## src/rtl/bnn_seq_pkg.sv

```systemverilog
// Shared definitions for the BNN host-side sequencer: FSM states,
// bnn_ui bit positions and the default parameter-chain length.
package bnn_seq_pkg;

  typedef enum logic [2:0] {
    S_IDLE     = 3'd0,
    S_CFG_BIT  = 3'd1,
    S_CFG_WAIT = 3'd2,
    S_INF_LO   = 3'd3,
    S_INF_HI   = 3'd4,
    S_SETTLE   = 3'd5,
    S_RESP     = 3'd6
  } state_t;

  // Bit positions inside the core's dedicated input bus.
  localparam int UI_CLK     = 0;
  localparam int UI_SETUP   = 1;
  localparam int UI_PARAM   = 2;
  localparam int UI_BANK    = 3;
  localparam int UI_NIB_LSB = 4;

  // Parameter-chain length of the reference network build.
  localparam int DEFAULT_CHAIN_LEN = 144;

  // Bit counter never wraps, so an overlong load can not alias to a good one.
  function automatic logic [15:0] sat_inc16(input logic [15:0] v);
    return (v == 16'hFFFF) ? v : v + 16'd1;
  endfunction

endpackage

```

## src/rtl/bnn_tick_gen.sv

```systemverilog
// One user-clock tick: CLK_HALF low cycles then CLK_HALF high cycles.
// The high-phase output is a flop, so the user clock it drives is glitch-free.
module bnn_tick_gen #(
  parameter int CLK_HALF = 1
) (
  input  logic clk,
  input  logic rst_n,
  input  logic start_i,
  output logic busy_o,
  output logic high_o,
  output logic first_low_o,
  output logic done_o
);

  localparam logic [15:0] HALF = 16'(CLK_HALF);
  localparam logic [15:0] LAST = 16'(2 * CLK_HALF - 1);

  logic [15:0] cnt_q, cnt_d;
  logic        busy_q, busy_d;
  logic        high_q, high_d;

  // Phase counter: a start (re)arms the tick even in its final cycle,
  // which lets ticks run back to back with no gap.
  always_comb begin
    cnt_d  = cnt_q;
    busy_d = busy_q;
    high_d = high_q;
    if (start_i) begin
      cnt_d  = 16'd0;
      busy_d = 1'b1;
      high_d = 1'b0;
    end else if (busy_q) begin
      if (cnt_q == LAST) begin
        cnt_d  = 16'd0;
        busy_d = 1'b0;
        high_d = 1'b0;
      end else begin
        cnt_d  = cnt_q + 16'd1;
        high_d = ((cnt_q + 16'd1) >= HALF);
      end
    end
  end

  // Phase state registers.
  always_ff @(posedge clk) begin
    if (!rst_n) begin
      cnt_q  <= 16'd0;
      busy_q <= 1'b0;
      high_q <= 1'b0;
    end else begin
      cnt_q  <= cnt_d;
      busy_q <= busy_d;
      high_q <= high_d;
    end
  end

  assign busy_o      = busy_q;
  assign high_o      = high_q;
  assign first_low_o = busy_q && (cnt_q == 16'd0);
  assign done_o      = busy_q && (cnt_q == LAST);

endmodule

```

## src/rtl/bnn_sequencer.sv

```systemverilog
// Host-side controller for the serial-configured BNN core: shifts config
// bytes into the parameter chain, presents inference inputs as two nibble
// ticks, then samples and holds the network output.
//
// Handshakes: a transfer happens on a rising clk edge where valid and ready
// are both high; valid must not depend on ready. In IDLE a config byte has
// priority, so an infer_valid seen together with cfg_valid is not taken
// even though infer_ready may be high in that cycle.
module bnn_sequencer
  import bnn_seq_pkg::*;
#(
  parameter int CHAIN_LEN = DEFAULT_CHAIN_LEN,
  parameter int CLK_HALF  = 1,
  parameter int SETTLE    = 2
) (
  input  logic       clk,
  input  logic       rst_n,
  input  logic       cfg_valid,
  output logic       cfg_ready,
  input  logic [7:0] cfg_data,
  input  logic       cfg_last,
  input  logic       infer_valid,
  output logic       infer_ready,
  input  logic [7:0] infer_x,
  output logic       res_valid,
  input  logic       res_ready,
  output logic [7:0] res_y,
  output logic       configured,
  output logic       cfg_err,
  output logic [7:0] bnn_ui,
  input  logic [7:0] bnn_uo,
  output logic [2:0] dbg_state
);

  state_t      state_q, state_d;
  logic        setup_q, setup_d;
  logic        param_q, param_d;
  logic        bank_q, bank_d;
  logic [3:0]  nib_q, nib_d;
  logic [7:0]  byte_q, byte_d;
  logic        last_q, last_d;
  logic [2:0]  bit_idx_q, bit_idx_d;
  logic [7:0]  x_q, x_d;
  logic [15:0] settle_q, settle_d;
  logic [7:0]  res_y_q, res_y_d;
  logic        configured_q, configured_d;
  logic        cfg_err_q, cfg_err_d;
  logic [15:0] bit_cnt_q, bit_cnt_d;

  logic tick_start, tick_busy, tick_high, tick_first, tick_done;
  logic take_byte, take_first;

  bnn_tick_gen #(
    .CLK_HALF(CLK_HALF)
  ) u_tick (
    .clk        (clk),
    .rst_n      (rst_n),
    .start_i    (tick_start),
    .busy_o     (tick_busy),
    .high_o     (tick_high),
    .first_low_o(tick_first),
    .done_o     (tick_done)
  );

  // A new byte is never handed over while a tick is still in flight.
  assign cfg_ready   = ((state_q == S_IDLE) || (state_q == S_CFG_WAIT)) && !tick_busy;
  assign infer_ready = (state_q == S_IDLE) && configured_q && !tick_busy;

  // Next-state and datapath updates; data fields only move on the edge that
  // starts a tick, so they are stable for the whole tick.
  always_comb begin
    state_d      = state_q;
    setup_d      = setup_q;
    param_d      = param_q;
    bank_d       = bank_q;
    nib_d        = nib_q;
    byte_d       = byte_q;
    last_d       = last_q;
    bit_idx_d    = bit_idx_q;
    x_d          = x_q;
    settle_d     = settle_q;
    res_y_d      = res_y_q;
    configured_d = configured_q;
    cfg_err_d    = cfg_err_q;
    bit_cnt_d    = bit_cnt_q;
    tick_start   = 1'b0;
    take_byte    = 1'b0;
    take_first   = 1'b0;

    case (state_q)
      S_IDLE: begin
        if (cfg_valid && cfg_ready) begin
          take_byte  = 1'b1;
          take_first = 1'b1;
        end else if (infer_valid && infer_ready) begin
          state_d    = S_INF_LO;
          x_d        = infer_x;
          setup_d    = 1'b0;
          param_d    = 1'b0;
          bank_d     = 1'b0;
          nib_d      = infer_x[3:0];
          tick_start = 1'b1;
        end
      end

      S_CFG_BIT: begin
        if (tick_first) begin
          bit_cnt_d = sat_inc16(bit_cnt_q);
        end
        if (tick_done) begin
          if (bit_idx_q == 3'd7) begin
            if (last_q) begin
              state_d = S_IDLE;
              setup_d = 1'b0;
              param_d = 1'b0;
              if (bit_cnt_q == 16'(CHAIN_LEN)) begin
                configured_d = 1'b1;
                cfg_err_d    = 1'b0;
              end else begin
                configured_d = 1'b0;
                cfg_err_d    = 1'b1;
              end
            end else begin
              state_d = S_CFG_WAIT;
            end
          end else begin
            bit_idx_d  = bit_idx_q + 3'd1;
            param_d    = byte_q[bit_idx_q + 3'd1];
            tick_start = 1'b1;
          end
        end
      end

      S_CFG_WAIT: begin
        if (cfg_valid && cfg_ready) begin
          take_byte = 1'b1;
        end
      end

      S_INF_LO: begin
        if (tick_done) begin
          state_d    = S_INF_HI;
          bank_d     = 1'b1;
          nib_d      = x_q[7:4];
          tick_start = 1'b1;
        end
      end

      S_INF_HI: begin
        if (tick_done) begin
          state_d  = S_SETTLE;
          settle_d = 16'd0;
        end
      end

      S_SETTLE: begin
        if (settle_q == 16'(SETTLE - 1)) begin
          state_d = S_RESP;
          res_y_d = bnn_uo;
        end else begin
          settle_d = settle_q + 16'd1;
        end
      end

      S_RESP: begin
        if (res_ready) begin
          state_d = S_IDLE;
        end
      end

      default: begin
        state_d = S_IDLE;
      end
    endcase

    // Byte acceptance is shared by IDLE and CFG_WAIT; only a byte taken from
    // IDLE starts a fresh load and forgets the previous load's outcome.
    if (take_byte) begin
      state_d    = S_CFG_BIT;
      byte_d     = cfg_data;
      last_d     = cfg_last;
      bit_idx_d  = 3'd0;
      setup_d    = 1'b1;
      param_d    = cfg_data[0];
      bank_d     = 1'b0;
      nib_d      = 4'd0;
      tick_start = 1'b1;
      if (take_first) begin
        bit_cnt_d    = 16'd0;
        configured_d = 1'b0;
        cfg_err_d    = 1'b0;
      end
    end
  end

  // State and datapath registers with synchronous active-low reset.
  always_ff @(posedge clk) begin
    if (!rst_n) begin
      state_q      <= S_IDLE;
      setup_q      <= 1'b0;
      param_q      <= 1'b0;
      bank_q       <= 1'b0;
      nib_q        <= 4'd0;
      byte_q       <= 8'd0;
      last_q       <= 1'b0;
      bit_idx_q    <= 3'd0;
      x_q          <= 8'd0;
      settle_q     <= 16'd0;
      res_y_q      <= 8'd0;
      configured_q <= 1'b0;
      cfg_err_q    <= 1'b0;
      bit_cnt_q    <= 16'd0;
    end else begin
      state_q      <= state_d;
      setup_q      <= setup_d;
      param_q      <= param_d;
      bank_q       <= bank_d;
      nib_q        <= nib_d;
      byte_q       <= byte_d;
      last_q       <= last_d;
      bit_idx_q    <= bit_idx_d;
      x_q          <= x_d;
      settle_q     <= settle_d;
      res_y_q      <= res_y_d;
      configured_q <= configured_d;
      cfg_err_q    <= cfg_err_d;
      bit_cnt_q    <= bit_cnt_d;
    end
  end

  // Core bus assembly; every field comes straight from a flop.
  always_comb begin
    bnn_ui                       = 8'd0;
    bnn_ui[UI_CLK]               = tick_high;
    bnn_ui[UI_SETUP]             = setup_q;
    bnn_ui[UI_PARAM]             = param_q;
    bnn_ui[UI_BANK]              = bank_q;
    bnn_ui[UI_NIB_LSB +: 4]      = nib_q;
  end

  assign res_valid  = (state_q == S_RESP);
  assign res_y      = res_y_q;
  assign configured = configured_q;
  assign cfg_err    = cfg_err_q;
  assign dbg_state  = state_q;

endmodule

```

## config.mk

```make
export PLATFORM = asap7
export DESIGN_NAME = bnn_sequencer
export DESIGN_NICKNAME = d
export VERILOG_FILES = /design/src/rtl/bnn_seq_pkg.sv /design/src/rtl/bnn_tick_gen.sv /design/src/rtl/bnn_sequencer.sv
export SDC_FILE = /design/constraint.sdc
export NUM_CORES = 1
export LEC_CHECK = 0
export BUFFER_PORTS_ARGS = -buffer_cell BUFx2_ASAP7_75t_R
export CORE_MARGIN = 2.5
export CORE_UTILIZATION = 38
export CORNER = BC
export DETAILED_ROUTE_END_ITERATION = 12
export GPL_TIMING_DRIVEN = 1
export PLACE_DENSITY = 0.62
export SETUP_SLACK_MARGIN = 20.0
export SLEW_MARGIN = 15
export SYNTH_ARGS = -nofsm -noshare
export SYNTH_HDL_FRONTEND = slang
export SYNTH_SLANG_ARGS = --single-unit
```

## constraint.sdc

```tcl
# times in ps, capacitances in fF
create_clock -name clk -period 700 [get_ports clk]
set_input_delay 140 -clock clk [delete_from_list [all_inputs] [get_ports clk]]
set_output_delay 140 -clock clk [all_outputs]
set_load 2 [all_outputs]
```

==> flow_summary.html, run 1 <==
<table>
<tr><th>Metric</th><th>Value</th></tr>
<tr><th colspan="2">Status</th></tr>
<tr><td>Result of the run</td><td>complete, no violations</td></tr>
<tr><th colspan="2">Clock tree</th></tr>
<tr><td>Post-cts gate resize count</td><td>0</td></tr>
<tr><td>Clock insertion delay at the later pin of the skew report</td><td>between 40 and 50 ps</td></tr>
<tr><td>TritonCTS clock tree</td><td>done</td></tr>
<tr><td>Clock transition at the registers of the reported paths</td><td>20 ps</td></tr>
<tr><td>Hold-fix buffers at CTS</td><td>0</td></tr>
<tr><td>H-tree depth reported by CTS</td><td>3</td></tr>
<tr><td>Number of sinks driven by the clock tree</td><td>85</td></tr>
<tr><td>Setup Buffers After CTS</td><td>0</td></tr>
<tr><td>Total clock buffers created by CTS</td><td>9</td></tr>
<tr><td>Clock root buffer</td><td>BUFx4_ASAP7_75t_R</td></tr>
<tr><td>Worst-case clock buffer depth</td><td>2</td></tr>
<tr><th colspan="2">Setup path</th></tr>
<tr><td>Worst setup path category</td><td>reg -&gt; out</td></tr>
<tr><td>Maximum single-stage delay on the critical path</td><td>a little over 70 ps</td></tr>
<tr><td>Cell at the slowest stage of the critical path</td><td>DFFHQNx1_ASAP7_75t_R</td></tr>
<tr><td>Reg-to-Reg Start</td><td>dbg_state[2]</td></tr>
<tr><td>Crit path top cell by count</td><td>AND3x1_ASAP7_75t_R</td></tr>
<tr><td>Arrival time at the worst endpoint</td><td>205 ps</td></tr>
<tr><td>R2r setup slk</td><td>360 ps</td></tr>
<tr><td>Destination of the worst register-to-register timing path</td><td>u_tick.cnt_q[10]</td></tr>
<tr><td>Required time of the worst setup path</td><td>560 ps</td></tr>
<tr><td>Maximum fanout along the worst path</td><td>14</td></tr>
<tr><td>Kind of launch point of the worst setup path</td><td>register</td></tr>
<tr><td>Kind of end point of the critical path</td><td>output pin</td></tr>
<tr><td>Critical Path, Cell by Cell</td><td>AND3x1 &gt; AND3x1 &gt; BUFx2</td></tr>
<tr><td>Count of cells along the worst register-to-register path</td><td>5</td></tr>
<tr><th colspan="2">Pwr</th></tr>
<tr><td>Power per unit of standard cell area</td><td>6060 mW/mm^2</td></tr>
<tr><td>Highest ir drop seen on vdd</td><td>0.00152 V</td></tr>
<tr><td>Switching part of the total power</td><td>0.276</td></tr>
<tr><td>Power Internal</td><td>between 0.3 and 0.4 mW</td></tr>
<tr><td>Sw Pwr</td><td>approximately 0.12 mW</td></tr>
<tr><td>Share of power burned in registers</td><td>0.486</td></tr>
<tr><td>Static Leak</td><td>44.8 nW</td></tr>
<tr><td>Combinational Power Share</td><td>0.194</td></tr>
<tr><td>Clock share of power</td><td>0.320</td></tr>
<tr><td>PnR Total Power</td><td>0.422 mW</td></tr>
<tr><th colspan="2">Worst hold path</th></tr>
<tr><td>Number of cells on the worst hold path</td><td>1</td></tr>
<tr><td>Endpoint with the worst hold slack</td><td>bit_cnt_q[15]</td></tr>
<tr><td>Beginning of the worst hold path</td><td>bit_cnt_q[15]</td></tr>
<tr><td>Class of the worst hold path</td><td>reg -&gt; reg</td></tr>
<tr><th colspan="2">Finish</th></tr>
<tr><td>Post-layout net count</td><td>554</td></tr>
<tr><td>Final Instance Count excl. Fillers</td><td>623</td></tr>
<tr><td>Share of cells above drive strength 1</td><td>0.350</td></tr>
<tr><td>Filler instances</td><td>798</td></tr>
<tr><td>Synth-to-Final Area Change</td><td>10.1%</td></tr>
<tr><td>Post-Route Utilization</td><td>0.427</td></tr>
<tr><td>Ant diodes</td><td>0</td></tr>
<tr><td>Post-route cell area</td><td>69.7 sq um</td></tr>
<tr><th colspan="2">Synth</th></tr>
<tr><td>Adder-cell area share of the yosys netlist</td><td>0</td></tr>
<tr><td>Most used flip-flop cell after synthesis</td><td>DFFHQNx1_ASAP7_75t_R</td></tr>
<tr><td>Post-synthesis net count</td><td>520</td></tr>
<tr><td>Proportion of synthesized chip area in sequential cells</td><td>0.392</td></tr>
<tr><td>Post-synthesis average cell area</td><td>~0.13 sq um</td></tr>
<tr><td>Fraction of registers with async set or reset after synthesis</td><td>0</td></tr>
<tr><td>Flip-flop and latch count after synthesis</td><td>85</td></tr>
<tr><td>Count of yosys warnings during synthesis</td><td>1</td></tr>
<tr><td>Largest family of logic cells by synthesized area</td><td>simple AND/OR/NAND/NOR gates</td></tr>
<tr><td>Area fraction in and, or, nand and nor cells after synthesis</td><td>0.306</td></tr>
<tr><td>Cell count after synthesis</td><td>490</td></tr>
<tr><td>Synth Cell Area</td><td>approximately 63 sq um</td></tr>
<tr><td>Xor/xnor share of the synthesized area</td><td>0.0456</td></tr>
<tr><td>Distinct cell type count of the synthesized netlist</td><td>34</td></tr>
<tr><td>Post-synthesis compound-gate area fraction</td><td>0.191</td></tr>
<tr><th colspan="2">GRT</th></tr>
<tr><td>Combined global-route utilization of all metal layers</td><td>0.0466</td></tr>
<tr><td>M2 track demand over resource</td><td>0.108</td></tr>
<tr><td>Largest net degree at the start of global routing</td><td>37</td></tr>
<tr><td>Via count of the first global-routing pass</td><td>4026</td></tr>
<tr><td>Sum of overflow across all layers after global routing</td><td>0</td></tr>
<tr><td>Global-route wire length before repair</td><td>1960 microns</td></tr>
<tr><td>Most congested layer reported by global routing</td><td>M2</td></tr>
<tr><td>GR Layer Usage M4</td><td>0.0176</td></tr>
<tr><td>Global Route M3 Usage</td><td>0.0794</td></tr>
<tr><th colspan="2">Placed design</th></tr>
<tr><td>Gp weighted congestion</td><td>approximately 0.53</td></tr>
<tr><td>Cells after DPL</td><td>607</td></tr>
<tr><td>Setup Slack @ Placement</td><td>321 ps</td></tr>
<tr><td>Port Buf Inserts</td><td>53</td></tr>
<tr><td>HPWL after detailed placement</td><td>940 microns</td></tr>
<tr><td>Placed Area</td><td>~68 sq um</td></tr>
<tr><th colspan="2">Detailed routing</th></tr>
<tr><td>Detailed-route via count</td><td>4396</td></tr>
<tr><td>DRC errors left</td><td>0</td></tr>
<tr><td>Avg Vias per Cell</td><td>7.06</td></tr>
<tr><td>Drt pass-1 iters</td><td>2</td></tr>
<tr><td>Detailed-route wire length per cell</td><td>2.00 microns</td></tr>
<tr><td>Number of DRC markers after the initial detailed-route iteration</td><td>130</td></tr>
<tr><td>Detailed Route WL</td><td>~1200 microns</td></tr>
<tr><td>Remaining number of nets flagged by the antenna check after routing</td><td>0</td></tr>
<tr><th colspan="2">Timing</th></tr>
<tr><td>Worst slew pin tran</td><td>136 ps</td></tr>
<tr><td>Final Hold Fails</td><td>0</td></tr>
<tr><td>Final setup violation count</td><td>0</td></tr>
<tr><td>Fmax</td><td>2900 MHz</td></tr>
<tr><td>Headroom to the max-slew limit</td><td>0.576</td></tr>
<tr><td>Final Max Tran Viols</td><td>0</td></tr>
<tr><td>Final setup TNS</td><td>0 ps</td></tr>
<tr><td>Crit path setup slack, layout</td><td>355 ps</td></tr>
<tr><td>Unrepaired setup endpoints after global routing</td><td>no</td></tr>
<tr><td>Worst clock skew</td><td>3.28 ps</td></tr>
<tr><td>Fin Hold WS</td><td>~43 ps</td></tr>
<tr><td>Period utilisation layout</td><td>0.492</td></tr>
<tr><td>Minimum clock period</td><td>around 340 ps</td></tr>
<tr><th colspan="2">Floorplan</th></tr>
<tr><td>Starting density of the core</td><td>0.388</td></tr>
<tr><td>Placeable Area</td><td>163 sq um</td></tr>
<tr><td>Number of top-level design ports</td><td>between 50 and 60</td></tr>
<tr><td>Num rows</td><td>47</td></tr>
<tr><td>Die span in x</td><td>17.9 microns</td></tr>
<tr><td>Die Span Y</td><td>17.9 microns</td></tr>
<tr><td>Die area</td><td>320 sq um</td></tr>
<tr><th colspan="2">Run</th></tr>
<tr><td>Count of max-cap constraint violations</td><td>0</td></tr>
</table>
synthesized netlist by cell type, types with 8 or more instances:
cell type / n / share of area
OA21x2_ASAP7_75t_R: 19 / 0.031
OA211x2_ASAP7_75t_R: 38 / 0.070
BUFx2_ASAP7_75t_R: 27 / 0.031
OR2x2_ASAP7_75t_R: 8 / 0.011
OR4x1_ASAP7_75t_R: 14 / 0.023
OR3x1_ASAP7_75t_R: 25 / 0.035
AND2x2_ASAP7_75t_R: 24 / 0.033
DFFHQNx1_ASAP7_75t_R: 85 / 0.39
AND3x1_ASAP7_75t_R: 39 / 0.054
AND4x1_ASAP7_75t_R: 13 / 0.021
NAND2x1_ASAP7_75t_R: 48 / 0.066
NOR2x1_ASAP7_75t_R: 12 / 0.017
INVx1_ASAP7_75t_R: 41 / 0.028
XOR2x2_ASAP7_75t_R: 13 / 0.033
AO21x1_ASAP7_75t_R: 21 / 0.029
OAI21x1_ASAP7_75t_R: 16 / 0.029
logic make-up (layout without fill, tap and decap cells):
family	Yosys count	in the layout
simple gates	206	206
compound gates	109	109
flops	85	85
buf+inv	72	111
xor+xnor	18	18
power by group through the flow:
stage               Sequential (mW)  Clock, mW  Combinational [mW]
global route                  0.206      0.143              0.0862
global placement              0.212          0              0.0817
floorplan                     0.206          0              0.0795
finish                        0.205      0.135              0.0819
CTS                           0.205      0.137              0.0823
detailed placement            0.212          0              0.0821
placed cells by master, fill, tap and decap left out, types with 2 or more instances in the layout:
master | Yosys | layout
OR5x1_ASAP7_75t_R | 5 | 5
NAND3x1_ASAP7_75t_R | 5 | 5
XOR2x2_ASAP7_75t_R | 13 | 13
AOI21x1_ASAP7_75t_R | 7 | 7
NOR2x1_ASAP7_75t_R | 12 | 12
NAND2x1_ASAP7_75t_R | 48 | 48
OR3x1_ASAP7_75t_R | 25 | 25
BUFx4_ASAP7_75t_R | 0 | 9
INVx1_ASAP7_75t_R | 41 | 41
OR2x4_ASAP7_75t_R | 2 | 2
OR2x2_ASAP7_75t_R | 8 | 8
OR3x4_ASAP7_75t_R | 2 | 2
OA211x2_ASAP7_75t_R | 38 | 38
OA21x2_ASAP7_75t_R | 19 | 19
AO21x1_ASAP7_75t_R | 21 | 21
AO221x1_ASAP7_75t_R | 2 | 2
OR4x1_ASAP7_75t_R | 14 | 14
AND2x2_ASAP7_75t_R | 24 | 24
XNOR2x2_ASAP7_75t_R | 5 | 5
AO22x1_ASAP7_75t_R | 2 | 2
AND5x1_ASAP7_75t_R | 6 | 6
DFFHQNx1_ASAP7_75t_R | 85 | 85
AO32x1_ASAP7_75t_R | 2 | 2
AND4x1_ASAP7_75t_R | 13 | 13
BUFx2_ASAP7_75t_R | 27 | 54
OAI21x1_ASAP7_75t_R | 16 | 16
AND3x1_ASAP7_75t_R | 39 | 39
BUFx4f_ASAP7_75t_R | 0 | 3
worst max-delay path by stage:
stage | startpoint | end | slack [ps] | cells after the start
final | dbg_state[2] | infer_ready | 355 | 3
after global routing | dbg_state[2] | u_tick.cnt_q[10] | 347 | 5
after CTS | dbg_state[2] | infer_ready | 357 | 3
after detailed placement | cfg_valid | u_tick.cnt_q[10] | 321 | 5
after global placement | cfg_valid | u_tick.cnt_q[5] | 324 | 5
after floorplan | cfg_valid | u_tick.cnt_q[10] | 421 | 5
sequential cells by signal, summed over array words and instances (netlist names), 3 cells and up:
register and flops:
bit_cnt_q 16, settle_q 16, u_tick.cnt_q 16, res_y 8
byte_q 7, nib_q 4, x_q 4, bit_idx_q 3
dbg_state 3
area by class of cell:
cell class / count / area, sq um / share of cell area
clock buffer: 15 / 2.01 / 0.0289
clock inverter: 1 / 0.0729 / 0.00105
inverter: 42 / 1.85 / 0.0266
multi-input combinational: 333 / 34.3 / 0.493
sequential: 85 / 24.8 / 0.356
tap: 94 / 2.74 / 0.0393
timing repair buffer: 53 / 3.86 / 0.0555
critical path, delay by kind of cell, from the launching register on:
kind                   cells  cell delay (ps)
AND/OR/NAND/NOR            2               63
flip-flops                 1               72
buffers and inverters      1               19
layer usage:
metal | wire, microns | up-vias
M7 | 0 | -
M6 | 0 | 4
M5 | 73 | 6
M4 | 99 | 56
M3 | 531 | 195
M2 | 537 | 2345
M1 | - | 1790
(Power assumes the default switching activity.)
==> run 2: changes to the inputs <==
==> constraint.sdc (replaced) <==
# times in ps, capacitances in fF
create_clock -name clk -period 360 [get_ports clk]
set_input_delay 72 -clock clk [delete_from_list [all_inputs] [get_ports clk]]
set_output_delay 72 -clock clk [all_outputs]
set_load 2 [all_outputs]
==> flow_summary.html, run 2 (synthesized netlist as in run 1, its figures left out) <==
<table>
<tr><th>Metric</th><th>Value</th></tr>
<tr><th colspan="2">Pwr</th></tr>
<tr><td>Combinational Power Share</td><td>0.211 (+0.017)</td></tr>
<tr><td>Highest ir drop seen on vdd</td><td>0.00199 V (+31%)</td></tr>
<tr><td>Power per unit of standard cell area</td><td>11000 mW/mm^2 (+82%)</td></tr>
<tr><td>PnR Total Power</td><td>0.762 mW (+80%)</td></tr>
<tr><td>Static Leak</td><td>44.3 nW (-0.98%)</td></tr>
<tr><td>Sw Pwr</td><td>0.222 mW (+90%)</td></tr>
<tr><td>Power Internal</td><td>0.540 mW (+77%)</td></tr>
<tr><td>Switching part of the total power</td><td>0.292 (+0.0150)</td></tr>
<tr><td>Clock share of power</td><td>0.265 (-0.055)</td></tr>
<tr><td>Share of power burned in registers</td><td>0.523 (+0.037)</td></tr>
<tr><th colspan="2">Setup path</th></tr>
<tr><td>Cell at the slowest stage of the critical path</td><td>DFFHQNx1_ASAP7_75t_R</td></tr>
<tr><td>Crit path top cell by count</td><td>AND3x1_ASAP7_75t_R</td></tr>
<tr><td>Critical Path, Cell by Cell</td><td>AND3x1 &gt; NAND2x1 &gt; NAND3x1 &gt; AND3x1 &gt; AND3x1</td></tr>
<tr><td>R2r setup slk</td><td>82 ps (-278 ps)</td></tr>
<tr><td>Maximum single-stage delay on the critical path</td><td>66 ps (-5 ps)</td></tr>
<tr><td>Family with the most delay on the worst path</td><td>simple AND/OR/NAND/NOR gates</td></tr>
<tr><td>Kind of launch point of the worst setup path</td><td>register</td></tr>
<tr><td>Kind of end point of the critical path</td><td>register</td></tr>
<tr><td>Arrival time at the worst endpoint</td><td>318 ps (+113 ps)</td></tr>
<tr><td>Destination of the worst register-to-register timing path</td><td>u_tick.cnt_q[10]</td></tr>
<tr><td>Required time of the worst setup path</td><td>400 ps (-160 ps)</td></tr>
<tr><td>Number of buffer and inverter instances along the worst setup path</td><td>0 (-1)</td></tr>
<tr><td>Worst setup path category</td><td>reg -&gt; reg</td></tr>
<tr><td>Count of cells along the worst register-to-register path</td><td>5 (unchanged)</td></tr>
<tr><td>Reg-to-Reg Start</td><td>dbg_state[0]</td></tr>
<tr><td>Maximum fanout along the worst path</td><td>17 (+3)</td></tr>
<tr><th colspan="2">GRT</th></tr>
<tr><td>Global-route wire length before repair</td><td>1960 microns (-0.41%)</td></tr>
<tr><td>Combined global-route utilization of all metal layers</td><td>0.0464 (-0.000197)</td></tr>
<tr><td>Largest net degree at the start of global routing</td><td>37 (unchanged)</td></tr>
<tr><td>Sum of overflow across all layers after global routing</td><td>0 (unchanged)</td></tr>
<tr><td>Via count of the first global-routing pass</td><td>4023 (-0.075%)</td></tr>
<tr><th colspan="2">Clock tree</th></tr>
<tr><td>Clock root buffer</td><td>BUFx4_ASAP7_75t_R</td></tr>
<tr><td>Post-cts gate resize count</td><td>0 (unchanged)</td></tr>
<tr><td>TritonCTS clock tree</td><td>done</td></tr>
<tr><td>Number of sinks driven by the clock tree</td><td>85 (unchanged)</td></tr>
<tr><td>Hold-fix buffers at CTS</td><td>0 (unchanged)</td></tr>
<tr><td>Total clock buffers created by CTS</td><td>9 (unchanged)</td></tr>
<tr><td>H-tree depth reported by CTS</td><td>3 (unchanged)</td></tr>
<tr><td>Clock transition at the registers of the reported paths</td><td>19 ps (about the same)</td></tr>
<tr><td>Worst-case clock buffer depth</td><td>2 (unchanged)</td></tr>
<tr><td>Setup Buffers After CTS</td><td>0 (unchanged)</td></tr>
<tr><td>Clock insertion delay at the later pin of the skew report</td><td>48 ps (about the same)</td></tr>
<tr><th colspan="2">Detailed routing</th></tr>
<tr><td>Remaining number of nets flagged by the antenna check after routing</td><td>0 (unchanged)</td></tr>
<tr><td>Number of DRC markers after the initial detailed-route iteration</td><td>117 (-10%)</td></tr>
<tr><td>DRC errors left</td><td>0 (unchanged)</td></tr>
<tr><td>Avg Vias per Cell</td><td>6.94 (-1.6%)</td></tr>
<tr><td>Drt pass-1 iters</td><td>4 (+2)</td></tr>
<tr><td>Detailed Route WL</td><td>1240 microns (-0.48%)</td></tr>
<tr><td>Detailed-route wire length per cell</td><td>1.98 microns (-0.64%)</td></tr>
<tr><td>Detailed-route via count</td><td>4332 (-1.5%)</td></tr>
<tr><th colspan="2">Finish</th></tr>
<tr><td>Leading cell type in the layout, fill and taps excluded</td><td>DFFHQNx1_ASAP7_75t_R</td></tr>
<tr><td>Area used by multi-input combinational logic</td><td>34.3 sq um (unchanged)</td></tr>
<tr><td>Post-route cell area</td><td>69.2 sq um (-0.67%)</td></tr>
<tr><td>Area taken by flip-flops and latches</td><td>24.8 sq um (unchanged)</td></tr>
<tr><td>Ant diodes</td><td>0 (unchanged)</td></tr>
<tr><td>Synth-to-Final Area Change</td><td>9.38%</td></tr>
<tr><td>Post-layout net count</td><td>556 (+0.36%)</td></tr>
<tr><td>Largest registers in the final layout</td><td>bit_cnt_q: 16 flops, settle_q: 16 flops, u_tick.cnt_q: 16 flops</td></tr>
<tr><td>Share of cells above drive strength 1</td><td>0.351 (+0.00123)</td></tr>
<tr><td>Most frequent cells in the layout</td><td>DFFHQNx1_ASAP7_75t_R, BUFx2_ASAP7_75t_R, NAND2x1_ASAP7_75t_R</td></tr>
<tr><td>Filler instances</td><td>826 (+3.5%)</td></tr>
<tr><th colspan="2">Timing</th></tr>
<tr><td>Minimum clock period</td><td>278 ps</td></tr>
<tr><td>Final setup violation count</td><td>0 (unchanged)</td></tr>
<tr><td>Unrepaired setup endpoints after global routing</td><td>no</td></tr>
<tr><td>Fmax</td><td>3590 MHz</td></tr>
<tr><td>Final Hold Fails</td><td>0 (unchanged)</td></tr>
<tr><td>Period utilisation layout</td><td>0.773</td></tr>
<tr><td>Headroom to the max-slew limit</td><td>0.723 (+0.147)</td></tr>
<tr><td>Final Max Tran Viols</td><td>0 (unchanged)</td></tr>
<tr><td>Worst clock skew</td><td>3.07 ps (-0.214 ps)</td></tr>
<tr><td>Final setup TNS</td><td>0 ps (unchanged)</td></tr>
<tr><td>Fin Hold WS</td><td>42.0 ps (-0.680 ps)</td></tr>
<tr><td>Worst slew pin tran</td><td>88.7 ps (-47.0 ps)</td></tr>
<tr><th colspan="2">Floorplan</th></tr>
<tr><td>Die area</td><td>320 sq um (unchanged)</td></tr>
<tr><td>Starting density of the core</td><td>0.388 (unchanged)</td></tr>
<tr><td>Num rows</td><td>47 (unchanged)</td></tr>
<tr><td>Die Span Y</td><td>17.9 microns (unchanged)</td></tr>
<tr><td>Number of top-level design ports</td><td>54 (unchanged)</td></tr>
<tr><td>Placeable Area</td><td>163 sq um (unchanged)</td></tr>
<tr><td>Die span in x</td><td>17.9 microns (unchanged)</td></tr>
<tr><th colspan="2">Worst hold path</th></tr>
<tr><td>Beginning of the worst hold path</td><td>bit_cnt_q[15]</td></tr>
<tr><td>Number of cells on the worst hold path</td><td>1 (unchanged)</td></tr>
<tr><td>Class of the worst hold path</td><td>reg -&gt; reg</td></tr>
<tr><td>Endpoint with the worst hold slack</td><td>bit_cnt_q[15]</td></tr>
<tr><th colspan="2">Status</th></tr>
<tr><td>Result of the run</td><td>complete, no violations</td></tr>
<tr><th colspan="2">Placed design</th></tr>
<tr><td>Gp weighted congestion</td><td>0.530 (about the same)</td></tr>
<tr><td>HPWL after detailed placement</td><td>923 microns (-1.9%)</td></tr>
<tr><td>Placed Area</td><td>67.8 sq um (+0.26%)</td></tr>
<tr><td>Port Buf Inserts</td><td>53 (unchanged)</td></tr>
<tr><th colspan="2">Run</th></tr>
<tr><td>Count of max-cap constraint violations</td><td>0 (unchanged)</td></tr>
</table>
run 2: cell types whose count changed in the layout (fill, tap and decap cells not counted):
cell and delta:
BUFx3_ASAP7_75t_R +2, BUFx12_ASAP7_75t_R -1, BUFx24_ASAP7_75t_R -1, BUFx2_ASAP7_75t_R +2
BUFx4f_ASAP7_75t_R -1
run 2: stage by stage:
stage,std cells,util,setup WS (ps)
after floorplan,490,-,108
after detailed placement,609,0.415,83.3
after CTS,624,0.424,83.7
after global placement,609,0.415,85.5
final,624,0.424,81.8
after global routing,624,0.424,69.6
run 2: worst max-delay path by stage:
stage                          startpoint                to  slack [ps]  cells after the start
after global placement       dbg_state[1]     bit_cnt_q[13]          86                      6
after detailed placement     dbg_state[0]  u_tick.cnt_q[10]          83                      5
after floorplan           u_tick.cnt_q[1]  u_tick.cnt_q[15]         108                      6
after CTS                    dbg_state[0]  u_tick.cnt_q[12]          84                      5
final                        dbg_state[0]  u_tick.cnt_q[10]          82                      5
after global routing         dbg_state[0]  u_tick.cnt_q[12]          70                      5
run 2: area by class of cell:
type | instances | area share
Clock buffer | 14 | 0.0198
Inverter | 42 | 0.0268
Clock inverter | 1 | 0.00105
Sequential cell | 85 | 0.358
Multi-Input combinational cell | 333 | 0.496
Timing Repair Buffer | 55 | 0.0584
Tap cell | 94 | 0.0396
run 2: power groups by stage:
stage,sequential [mW],combinational [mW],clock (mW)
2_1_floorplan,0.401,0.155,0
3_3_place_gp,0.412,0.160,0
3_5_place_dp,0.412,0.161,0
4_1_cts,0.399,0.162,0.207
5_1_grt,0.399,0.169,0.217
6_report,0.399,0.161,0.202
run 2: per-layer routing:
metal / global-route usage / up-vias / wire [microns]
M4: 0.0197 / 50 / 110
M5: 0.0208 / 2 / 61
M1: - / 1793 / -
M6: 0 / 2 / 0
M3: 0.0797 / 199 / 536
M7: 0 / - / 0
M2: 0.108 / 2286 / 527
==> run 3: changes to the inputs <==
--- a/config.mk
+++ b/config.mk
@@ -11,7 +11,7 @@
 export CORNER = BC
 export DETAILED_ROUTE_END_ITERATION = 12
 export GPL_TIMING_DRIVEN = 1
-export PLACE_DENSITY = 0.62
+export PLACE_DENSITY = 0.64
 export SETUP_SLACK_MARGIN = 20.0
 export SLEW_MARGIN = 15
 export SYNTH_ARGS = -nofsm -noshare
==> constraint.sdc (replaced) <==
# times in ps, capacitances in fF
create_clock -name clk -period 240 [get_ports clk]
set_input_delay 48 -clock clk [delete_from_list [all_inputs] [get_ports clk]]
set_output_delay 48 -clock clk [all_outputs]
set_load 2 [all_outputs]
==> flow_summary.html, run 3 (synthesized netlist as in run 1, its figures left out) <==
<table>
<tr><th>Metric</th><th>Value</th></tr>
<tr><th colspan="2">Clock tree</th></tr>
<tr><td>Number of sinks driven by the clock tree</td><td>85 (unchanged)</td></tr>
<tr><td>Total clock buffers created by CTS</td><td>9 (unchanged)</td></tr>
<tr><td>Clock insertion delay at the later pin of the skew report</td><td>50 ps (about the same)</td></tr>
<tr><td>TritonCTS clock tree</td><td>done</td></tr>
<tr><td>H-tree depth reported by CTS</td><td>3 (unchanged)</td></tr>
<tr><td>Clock root buffer</td><td>BUFx4_ASAP7_75t_R</td></tr>
<tr><td>Worst-case clock buffer depth</td><td>2 (unchanged)</td></tr>
<tr><td>Clock transition at the registers of the reported paths</td><td>19 ps (about the same)</td></tr>
<tr><th colspan="2">Finish</th></tr>
<tr><td>Most frequent cells in the layout</td><td>DFFHQNx1_ASAP7_75t_R, BUFx3_ASAP7_75t_R, BUFx2_ASAP7_75t_R</td></tr>
<tr><td>Share of cells above drive strength 1</td><td>0.431 (+0.0798)</td></tr>
<tr><td>Largest registers in the final layout</td><td>bit_cnt_q: 16 flops, settle_q: 16 flops, u_tick.cnt_q: 16 flops</td></tr>
<tr><td>Area taken by flip-flops and latches</td><td>24.8 sq um (+0.12%)</td></tr>
<tr><td>Ant diodes</td><td>0 (unchanged)</td></tr>
<tr><td>Synth-to-Final Area Change</td><td>18.7%</td></tr>
<tr><td>Area used by multi-input combinational logic</td><td>35.0 sq um (+1.9%)</td></tr>
<tr><td>Filler instances</td><td>812 (-1.7%)</td></tr>
<tr><td>Leading cell type in the layout, fill and taps excluded</td><td>DFFHQNx1_ASAP7_75t_R</td></tr>
<tr><td>Post-layout net count</td><td>610 (+9.7%)</td></tr>
<tr><th colspan="2">Timing</th></tr>
<tr><td>Final Max Tran Viols</td><td>0 (unchanged)</td></tr>
<tr><td>Headroom to the max-slew limit</td><td>0.805 (+0.0823)</td></tr>
<tr><td>Unrepaired setup endpoints after global routing</td><td>yes</td></tr>
<tr><td>Final setup violation count</td><td>0 (unchanged)</td></tr>
<tr><td>Crit path setup slack, layout</td><td>20.4 ps (-61.4 ps)</td></tr>
<tr><td>Fmax</td><td>4550 MHz (+27%)</td></tr>
<tr><td>Minimum clock period</td><td>220 ps (-58.6 ps)</td></tr>
<tr><td>Worst clock skew</td><td>3.51 ps (+0.447 ps)</td></tr>
<tr><td>Period utilisation layout</td><td>0.915 (+0.142)</td></tr>
<tr><td>Worst slew pin tran</td><td>62.3 ps (-26.3 ps)</td></tr>
<tr><td>Final Hold Fails</td><td>0 (unchanged)</td></tr>
<tr><th colspan="2">Setup path</th></tr>
<tr><td>Cell at the slowest stage of the critical path</td><td>DFFHQNx1_ASAP7_75t_R</td></tr>
<tr><td>Kind of end point of the critical path</td><td>register</td></tr>
<tr><td>Required time of the worst setup path</td><td>278 ps (-122 ps)</td></tr>
<tr><td>Worst setup path category</td><td>reg -&gt; reg</td></tr>
<tr><td>Kind of launch point of the worst setup path</td><td>register</td></tr>
<tr><td>Maximum fanout along the worst path</td><td>7 (-10)</td></tr>
<tr><td>Critical Path, Cell by Cell</td><td>AND4x1 &gt; AND5x2 &gt; AOI21x1 &gt; OR5x1 &gt; OA211x2 &gt; AOI211x1</td></tr>
<tr><td>Maximum single-stage delay on the critical path</td><td>48 ps (-19 ps)</td></tr>
<tr><td>Count of cells along the worst register-to-register path</td><td>6 (+1)</td></tr>
<tr><td>Arrival time at the worst endpoint</td><td>258 ps (-60 ps)</td></tr>
<tr><td>R2r setup slk</td><td>20 ps (-61 ps)</td></tr>
<tr><th colspan="2">Run</th></tr>
<tr><td>Count of max-cap constraint violations</td><td>0 (unchanged)</td></tr>
<tr><th colspan="2">Placed design</th></tr>
<tr><td>HPWL after detailed placement</td><td>971 microns (+5.3%)</td></tr>
<tr><td>Setup Slack @ Placement</td><td>11.4 ps (-72.0 ps)</td></tr>
<tr><td>Gp weighted congestion</td><td>0.540 (+1.9%)</td></tr>
<tr><td>Port Buf Inserts</td><td>53 (unchanged)</td></tr>
<tr><th colspan="2">GRT</th></tr>
<tr><td>Via count of the first global-routing pass</td><td>4216 (+4.8%)</td></tr>
<tr><td>Global-route wire length before repair</td><td>2040 microns (+4.6%)</td></tr>
<tr><td>Combined global-route utilization of all metal layers</td><td>0.0488 (+0.00235)</td></tr>
<tr><td>Largest net degree at the start of global routing</td><td>28 (-24%)</td></tr>
<tr><td>Sum of overflow across all layers after global routing</td><td>0 (unchanged)</td></tr>
<tr><th colspan="2">Pwr</th></tr>
<tr><td>Highest ir drop seen on vdd</td><td>0.00417 V (+110%)</td></tr>
<tr><td>PnR Total Power</td><td>1.21 mW (+59%)</td></tr>
<tr><td>Power per unit of standard cell area</td><td>16100 mW/mm^2 (+47%)</td></tr>
<tr><td>Static Leak</td><td>53.4 nW (+20%)</td></tr>
<tr><th colspan="2">Floorplan</th></tr>
<tr><td>Die span in x</td><td>17.9 microns (unchanged)</td></tr>
<tr><td>Die Span Y</td><td>17.9 microns (unchanged)</td></tr>
<tr><td>Placeable Area</td><td>163 sq um (unchanged)</td></tr>
<tr><td>Num rows</td><td>47 (unchanged)</td></tr>
<tr><td>Die area</td><td>320 sq um (unchanged)</td></tr>
<tr><td>Number of top-level design ports</td><td>54 (unchanged)</td></tr>
<tr><td>Starting density of the core</td><td>0.388 (unchanged)</td></tr>
<tr><th colspan="2">Detailed routing</th></tr>
<tr><td>M4 routed WL</td><td>95 microns (-14%)</td></tr>
<tr><td>DRC errors left</td><td>0 (unchanged)</td></tr>
<tr><td>Avg Vias per Cell</td><td>6.91 (-0.46%)</td></tr>
<tr><td>Detailed Route WL</td><td>1310 microns (+5.6%)</td></tr>
<tr><td>Remaining number of nets flagged by the antenna check after routing</td><td>0 (unchanged)</td></tr>
<tr><td>Post-route M2 wirelength</td><td>545 microns (+3.4%)</td></tr>
<tr><td>Detailed-route via count</td><td>4692 (+8.3%)</td></tr>
<tr><td>Number of DRC markers after the initial detailed-route iteration</td><td>112 (-4.3%)</td></tr>
<tr><td>Drt pass-1 iters</td><td>3 (-1)</td></tr>
<tr><td>M3 Routed Length</td><td>598 microns (+12%)</td></tr>
<tr><td>Detailed-route wire length per cell</td><td>1.92 microns (-3.0%)</td></tr>
<tr><th colspan="2">Status</th></tr>
<tr><td>Result of the run</td><td>complete, no violations</td></tr>
<tr><th colspan="2">Worst hold path</th></tr>
<tr><td>Class of the worst hold path</td><td>in -&gt; reg</td></tr>
<tr><td>Number of cells on the worst hold path</td><td>2 (+1)</td></tr>
</table>
[run 3: cell types whose count changed in the layout (fill, tap and decap cells not counted), moves of 3 or more]
| cell | previous run | this run |
|---|---|---|
| BUFx6f_ASAP7_75t_R | 0 | 5 |
| BUFx3_ASAP7_75t_R | 2 | 52 |
| BUFx2_ASAP7_75t_R | 56 | 51 |
| INVx3_ASAP7_75t_R | 1 | 4 |
| AND3x1_ASAP7_75t_R | 39 | 36 |
[run 3: worst paths after layout]
kind                                       from       endpoint
worst min register to register    bit_cnt_q[15]  bit_cnt_q[15]
worst max register to register  u_tick.cnt_q[7]   dbg_state[0]
worst min-delay path                cfg_data[5]      byte_q[5]
worst max-delay path            u_tick.cnt_q[7]   dbg_state[0]
[run 3: per-stage QoR]
step	instances	TNS (ps)	utilization	area, sq um	hold WS [ps]
6_report	679	0	0.460	75.1	17.3
4_1_cts	670	0	0.454	74.0	15.2
2_1_floorplan	490	-6.29	-	63.7	39.2
3_3_place_gp	646	0	0.437	71.3	41.4
3_5_place_dp	646	0	0.437	71.3	41.7
5_1_grt	679	0	0.460	75.1	13.1
[run 3: worst max-delay path, delay by kind of cell (launching register included)]
family,cells,cell delay (ps)
AND/OR/NAND/NOR,3,111
AO/OA/AOI/OAI,3,48
flip-flops,1,48
[run 3: power by group]
part / total [mW] / internal (mW) / leakage [nW] / switching [mW]
sequential: 0.580 / 0.567 / 14.1 / 0.0133
clock: 0.335 / 0.140 / 1.28 / 0.195
combinational: 0.296 / 0.141 / 38.0 / 0.155
total: 1.21 / 0.847 / 53.4 / 0.363
[run 3: cell type report]
class | count | area share
Sequential cell | 85 | 0.331
Tap cell | 94 | 0.0365
Clock inverter | 5 | 0.00524
Inverter | 42 | 0.0249
Clock buffer | 11 | 0.0169
Multi-Input combinational cell | 334 | 0.466
Timing Repair Buffer | 108 | 0.120
[run 3: routing by layer]
layer / share of wire / track usage
M2: 0.42 / 0.110
M6: 0 / 0
M7: 0 / 0
M3: 0.46 / 0.0911
M4: 0.073 / 0.0142
M5: 0.051 / 0.0228
[run 3: timing repair]
item | 4_1_cts | 5_1_grt
hold buffers | 0 | 0
pin swaps | 2 | 4
resized for setup | 9 | 9
gates cloned | 0 | 1
endpoints found under the setup margin | 7 | 18
setup buffers | 8 | 8
